**config.mk**
```make
export PLATFORM = ihp-sg13g2
export DESIGN_NAME = multiword_add_sequencer
export DESIGN_NICKNAME = d
export VERILOG_FILES = /design/src/rtl/multiword_add_sequencer_pkg.sv /design/src/rtl/multiword_add_sequencer_adder.sv /design/src/rtl/multiword_add_sequencer.sv
export SDC_FILE = /design/constraint.sdc
export NUM_CORES = 1
export LEC_CHECK = 0
export BUFFER_PORTS_ARGS = -buffer_cell sg13g2_buf_4
export CAP_MARGIN = 20
export CORE_ASPECT_RATIO = 1.75
export CORE_UTILIZATION = 35
export CTS_BUF_LIST = sg13g2_buf_8 sg13g2_buf_16
export CTS_CLUSTER_DIAMETER = 150
export DETAILED_ROUTE_END_ITERATION = 12
export MAX_ROUTING_LAYER = Metal4
export SLEW_MARGIN = 20
export SYNTH_ARGS = -nofsm -noshare
export SYNTH_HDL_FRONTEND = slang
export SYNTH_SLANG_ARGS = --single-unit
```
**constraint.sdc**
```tcl
create_clock -name clk -period 2.4 [get_ports clk]
set_input_delay 0.24 -clock clk [delete_from_list [all_inputs] [get_ports clk]]
set_output_delay 0.24 -clock clk [all_outputs]
set_load 0.01 [all_outputs]
```
**src/rtl/multiword_add_sequencer_pkg.sv**
```systemverilog
// Shared types and constants for the multi-word add sequencer.
package mwadd_pkg;

    localparam int WORD_W = 16;

    typedef enum logic [1:0] {
        IDLE = 2'd0,
        RUN  = 2'd1,
        DONE = 2'd2
    } mwadd_state_t;

    // Slice index width: ceil(log2(words)), never narrower than one bit.
    function automatic int idx_width(input int words);
        idx_width = (words > 1) ? $clog2(words) : 1;
    endfunction

endpackage

```
**src/rtl/multiword_add_sequencer_adder.sv**
```systemverilog
// Adder16Bit: 16-bit carry-select adder (8-bit ripple low half, upper half
// precomputed for both carry values and selected by the low-half carry).
module Adder16Bit (
    input  logic [15:0] x,
    input  logic [15:0] y,
    input  logic        Cin,
    output logic [15:0] Sum,
    output logic        Cout
);

    logic [8:0] lo_s;
    logic [8:0] hi0_s;
    logic [8:0] hi1_s;

    // Low half ripple plus both speculative upper halves, then select.
    always_comb begin
        lo_s  = {1'b0, x[7:0]} + {1'b0, y[7:0]} + {8'd0, Cin};
        hi0_s = {1'b0, x[15:8]} + {1'b0, y[15:8]};
        hi1_s = {1'b0, x[15:8]} + {1'b0, y[15:8]} + 9'd1;
        if (lo_s[8]) begin
            Sum  = {hi1_s[7:0], lo_s[7:0]};
            Cout = hi1_s[8];
        end else begin
            Sum  = {hi0_s[7:0], lo_s[7:0]};
            Cout = hi0_s[8];
        end
    end

endmodule

```
**src/rtl/multiword_add_sequencer.sv**
```systemverilog
// Serial multi-precision adder: one 16-bit slice per cycle through Adder16Bit.
// Optional subtract path enabled by defining MWADD_SUB_EN.
module multiword_add_sequencer
    import mwadd_pkg::*;
#(
    parameter int WORDS = 4
) (
    input  logic                  clk,
    input  logic                  rst_n,
    input  logic                  in_valid,
    output logic                  in_ready,
    input  logic [WORD_W*WORDS-1:0] a,
    input  logic [WORD_W*WORDS-1:0] b,
`ifdef MWADD_SUB_EN
    input  logic                  op_sub,
`endif
    input  logic                  cin,
    output logic                  out_valid,
    input  logic                  out_ready,
    output logic [WORD_W*WORDS-1:0] sum,
    output logic                  cout,
    output logic                  busy
);

    localparam int W     = WORD_W * WORDS;
    localparam int IDX_W = idx_width(WORDS);

    typedef logic [IDX_W-1:0] idx_t;

    mwadd_state_t      state_r;
    mwadd_state_t      state_s;
    logic [W-1:0]      a_r;
    logic [W-1:0]      b_r;
    logic              carry_r;
    idx_t              idx_r;
    logic [W-1:0]      sum_r;
    logic              cout_r;
    logic              out_valid_r;
    logic              in_ready_r;
    logic              busy_r;
    logic              op_sub_r;

    logic              accept_s;
    logic              last_s;
    logic              handshake_s;
    logic              cin_init_s;
    logic [WORD_W-1:0] x_s;
    logic [WORD_W-1:0] y_s;
    logic [WORD_W-1:0] add_sum_s;
    logic              add_cout_s;

    assign in_ready  = in_ready_r;
    assign out_valid = out_valid_r;
    assign sum       = sum_r;
    assign cout      = cout_r;
    assign busy      = busy_r;

    // Handshake qualifiers and the current slice position.
    always_comb begin
        accept_s    = (state_r == IDLE) && in_valid && in_ready_r;
        last_s      = (idx_r == idx_t'(WORDS - 1));
        handshake_s = out_valid_r && out_ready;
    end

    // Next-state logic.
    always_comb begin
        state_s = state_r;
        case (state_r)
            IDLE: begin
                if (accept_s) state_s = RUN;
                else          state_s = IDLE;
            end
            RUN: begin
                if (last_s) state_s = DONE;
                else        state_s = RUN;
            end
            DONE: begin
                if (handshake_s) state_s = IDLE;
                else             state_s = DONE;
            end
            default: state_s = IDLE;
        endcase
    end

    // State register.
    always_ff @(posedge clk or negedge rst_n) begin
        if (!rst_n) state_r <= IDLE;
        else        state_r <= state_s;
    end

`ifdef MWADD_SUB_EN
    // Subtract runs as a + ~b + ~cin, so cin behaves as a borrow-in.
    always_comb begin
        x_s        = a_r[WORD_W*idx_r +: WORD_W];
        y_s        = b_r[WORD_W*idx_r +: WORD_W] ^ {WORD_W{op_sub_r}};
        cin_init_s = cin ^ op_sub;
    end
`else
    // Adder operands come straight from the captured registers.
    always_comb begin
        x_s        = a_r[WORD_W*idx_r +: WORD_W];
        y_s        = b_r[WORD_W*idx_r +: WORD_W];
        cin_init_s = cin;
    end
`endif

    Adder16Bit u_adder (
        .x    (x_s),
        .y    (y_s),
        .Cin  (carry_r),
        .Sum  (add_sum_s),
        .Cout (add_cout_s)
    );

    // Operand capture, slice accumulation and result handshake.
    always_ff @(posedge clk or negedge rst_n) begin
        if (!rst_n) begin
            a_r         <= {W{1'b0}};
            b_r         <= {W{1'b0}};
            carry_r     <= 1'b0;
            idx_r       <= idx_t'(0);
            sum_r       <= {W{1'b0}};
            cout_r      <= 1'b0;
            out_valid_r <= 1'b0;
            op_sub_r    <= 1'b0;
        end else begin
            case (state_r)
                IDLE: begin
                    if (accept_s) begin
                        a_r     <= a;
                        b_r     <= b;
                        carry_r <= cin_init_s;
                        idx_r   <= idx_t'(0);
`ifdef MWADD_SUB_EN
                        op_sub_r <= op_sub;
`else
                        op_sub_r <= 1'b0;
`endif
                    end
                end
                RUN: begin
                    sum_r[WORD_W*idx_r +: WORD_W] <= add_sum_s;
                    carry_r                       <= add_cout_s;
                    if (last_s) begin
                        // Final carry is inverted to a borrow when subtracting.
                        cout_r      <= add_cout_s ^ op_sub_r;
                        out_valid_r <= 1'b1;
                        idx_r       <= idx_t'(0);
                    end else begin
                        idx_r <= idx_r + idx_t'(1);
                    end
                end
                DONE: begin
                    if (handshake_s) out_valid_r <= 1'b0;
                end
                default: out_valid_r <= 1'b0;
            endcase
        end
    end

    // Status flags registered from the next state so they align with it.
    always_ff @(posedge clk or negedge rst_n) begin
        if (!rst_n) begin
            in_ready_r <= 1'b1;
            busy_r     <= 1'b0;
        end else begin
            in_ready_r <= (state_s == IDLE);
            busy_r     <= (state_s != IDLE);
        end
    end

endmodule

```
==> metrics.md <==
| Metric | Value |
|---|---|
| Run status | finished clean |
| Fin crit period | 2.21 ns |
| Hold wc startpoint | a[16] |
| Hold endpoint | a_r[16] |
| Share of layout cells above drive strength 1 | 26.1% |
| Max Freq | 0.452 GHz |
| Setup crit end kind | flop |
| Worst Hold Class | input pin to flop |
| I/O Pins | between 200 and 250 |
| DP Worst Slack | 0.0879 ns |
| Final HPWL DP | approximately 27 mm |
| Clock Pin Slew Worst Setup and Hold Paths | 0.03 ns |
| Syn Nets | between 800 and 900 |
| Worst-path cell chain | buf_4 -> buf_4 -> mux4_1 -> a22oi_1 -> nor3_2 -> o21ai_1 -> a221oi_1 -> or3_2 -> and4_2 -> nor3_2 -> nand4_1 -> nand3_1 |
| Headroom to the max-slew limit | 88.4% |
| Chip Height | 324 microns |
| Top-area cell type share of the netlist area | 58.9% |
| Hold Path Depth | 2 |
| Cell count after synthesis | 702 |
| Sequential share of the synthesized area | 58.9% |
| FF-to-FF path depth | 12 |
| Worst EP arrival | 2.34 ns |
| Max cap viols | 0 |
| Area of the multi-input gates | 6330 sq um |
| Slew @ Worst Pin | around 0.29 ns |
| DR iter-0 viols | 189 |
| CTS tree | built |
| Slowest stage cell, crit path | mux4_1 |
| Post-DR wirelength/cell | 33.3 microns |
| Synth-to-layout area growth | 28.5% |
| Syn Area/Cell | between 20 and 25 sq um |
| Count leader, synth | dfrbpq_1 |
| Fin crit share | 92.3% |
| Post-route worst setup slack | 0.186 ns |
| Setup-failing EPs final | 0 |
| Initial Utilization | 35.3% |
| Worst EP required | approximately 2.5 ns |
| Die area | 64900 sq um |
| Syn Std Cell Area | 16700 sq um |
| Setup slack, reg-to-reg | 0.19 ns |
| Clock insertion delay at the later pin of the skew report | 0.25 ns |
| DRT antenna net count | 0 |
| Worst Path Max Fanout | 8 |
| Synth area leaders | dfrbpq_1 (59%), mux2_1 (15%), mux4_1 (7.3%) |
| Drt via density | 6.19 |
| Netlist cell types | 33 |
| FF/Latch Area | 9850 sq um |
| Port Buffers | 200 |
| Commonest cells in the netlist | dfrbpq_1 (201), mux2_1 (135), o21ai_1 (70) |
| DRC | 0 |
| H-tree lvl count | 2 |
| Vias in the first global route | 6903 |
| Area of the core | approximately 47000 sq um |
| Final hold violation count | 0 |
| Global-route wire length before repair | 49.5 mm |
| GRT Total Usage | slightly above 9% |
| Ys flop type | dfrbpq_1 |
| Syn. warnings | 1 |
| Area leader, netlist | dfrbpq_1 |
| CTS buffer count | 31 |
| Detailed-route via count | between 6000 and 7000 |
| Layout Nets | 1121 |
| Startpoint Class | flop |
| # clock sinks | 201 |
| Total grt overflow | 0 |
| DIE WIDTH | 200 microns |
| Total Wirelength | 32.9 mm |
| DR pass1 iterations | 4 |
| Clk buf depth | 3 |
| GPL Wtd Cong | 0.653 |
| Synth Register Bits | 201 |
| Max-fanout violation count | 0 |
| Clock Skew | approximately 0.008 ns |
| Tap Count | 0 |
| Slowest stage delay, CP | 0.32 ns |
| Initial antenna violation count | 0 |
| Fin. max-slew vios | 0 |
| Rows | 76 |
| Root buf cell | buf_16 |
| Largest net degree at the start of global routing | 9 |
| Crit Reg-Reg Endpoint | sum[31] |
| Crit path kind | flop to flop |
| Fillers | 2664 |
| Worst r2r src | idx_r[1] |
| Diodes inserted | 0 |
==> registers in the layout (all words and copies together) (netlist names) <==
| signal | count |
|---|---|
| out_valid | 1 |
| cout | 1 |
| idx_r | 2 |
| in_ready | 1 |
| b_r | 64 |
| carry_r | 1 |
| state_r | 2 |
| sum | 64 |
| a_r | 64 |
| busy | 1 |
==> cells by family after synthesis <==
group / after synthesis / synth area share (%)
flops: 201 / 58.9
mux: 167 / 21.9
simple gates: 149 / 7.61
compound gates: 98 / 5.64
buf+inv: 56 / 3.22
xor+xnor: 31 / 2.69
==> metrics by stage <==
stage,area (sq um),cells,util (%),setup TNS (ns),hold slack (ns)
final,21500,990,45.4,0,0.183
after global routing,21500,990,45.4,-0.00858,0.139
after CTS,21400,982,45.3,0,0.148
after detailed placement,19900,947,42.0,0,0.278
after global placement,19900,947,42.0,0,0.275
after floorplan,16700,702,-,0,0.288
==> worst max-delay path, delay by kind of cell, from the launching register on <==
family	cells	cell delay (ns)
DFF	1	0.22
muxes	1	0.32
and+or+nand+nor	6	0.80
AOI/OAI and AO/OA	3	0.41
buffers and inverters	2	0.34
==> worst max-delay path by stage <==
stage / end / start / slack, ns
floorplan: sum[47] / idx_r[1] / 0.53
global placement: sum[43] / idx_r[1] / 0.14
detailed placement: sum[43] / idx_r[1] / 0.09
CTS: sum[43] / idx_r[1] / 0.08
global route: sum[14] / idx_r[1] / -0.009
finish: sum[31] / idx_r[1] / 0.19
==> layout by cell type, fill, tap and decap left out, drive strengths merged <==
| cell type | Yosys | layout |
|---|---|---|
| nor3 | 5 | 5 |
| dfrbpq | 201 | 201 |
| xor2 | 7 | 7 |
| a22oi | 8 | 8 |
| xnor2 | 24 | 24 |
| and4 | 1 | 1 |
| a21o | 5 | 5 |
| a21oi | 11 | 11 |
| nor4 | 2 | 2 |
| o21ai | 70 | 70 |
| inv | 11 | 12 |
| or2 | 7 | 7 |
| nand4 | 4 | 4 |
| mux4 | 32 | 32 |
| mux2 | 135 | 135 |
| nor2b | 4 | 4 |
| and2 | 6 | 6 |
| nand2b | 3 | 3 |
| nand2 | 68 | 68 |
| buf | 45 | 332 |
| nand3 | 9 | 9 |
| nor2 | 29 | 29 |
| nand3b | 5 | 5 |
| a221oi | 4 | 4 |
| or4 | 4 | 4 |
| or3 | 2 | 2 |
==> layer usage <==
metal | GRT usage [%] | vias up | wire length (microns)
Metal2 | 15.2 | 2809 | 16700
Metal4 | 0 | 0 | 216
Metal1 | - | 3279 | -
Metal3 | 11.7 | 40 | 16000
Metal5 | - | - | 0
==> what timing repair did <==
item | 4_1_cts | 5_1_grt
setup endpoints to repair | 0 | 22
hold buffers | 0 | 0
endpoints found under the hold margin | 0 | 0
setup buffers | 0 | 8
gates resized for setup | 0 | 2
==> layout make-up <==
type	count	area share [%]
clock inverters	1	0.0253
clock buffers	34	7.18
inverters	11	0.279
flip-flops and latches	201	45.8
multi-input cells	445	29.5
repair buffers	298	17.2
Power is not shown: default switching activity piles up to over one toggle a cycle in this logic, so the estimate is an artifact.
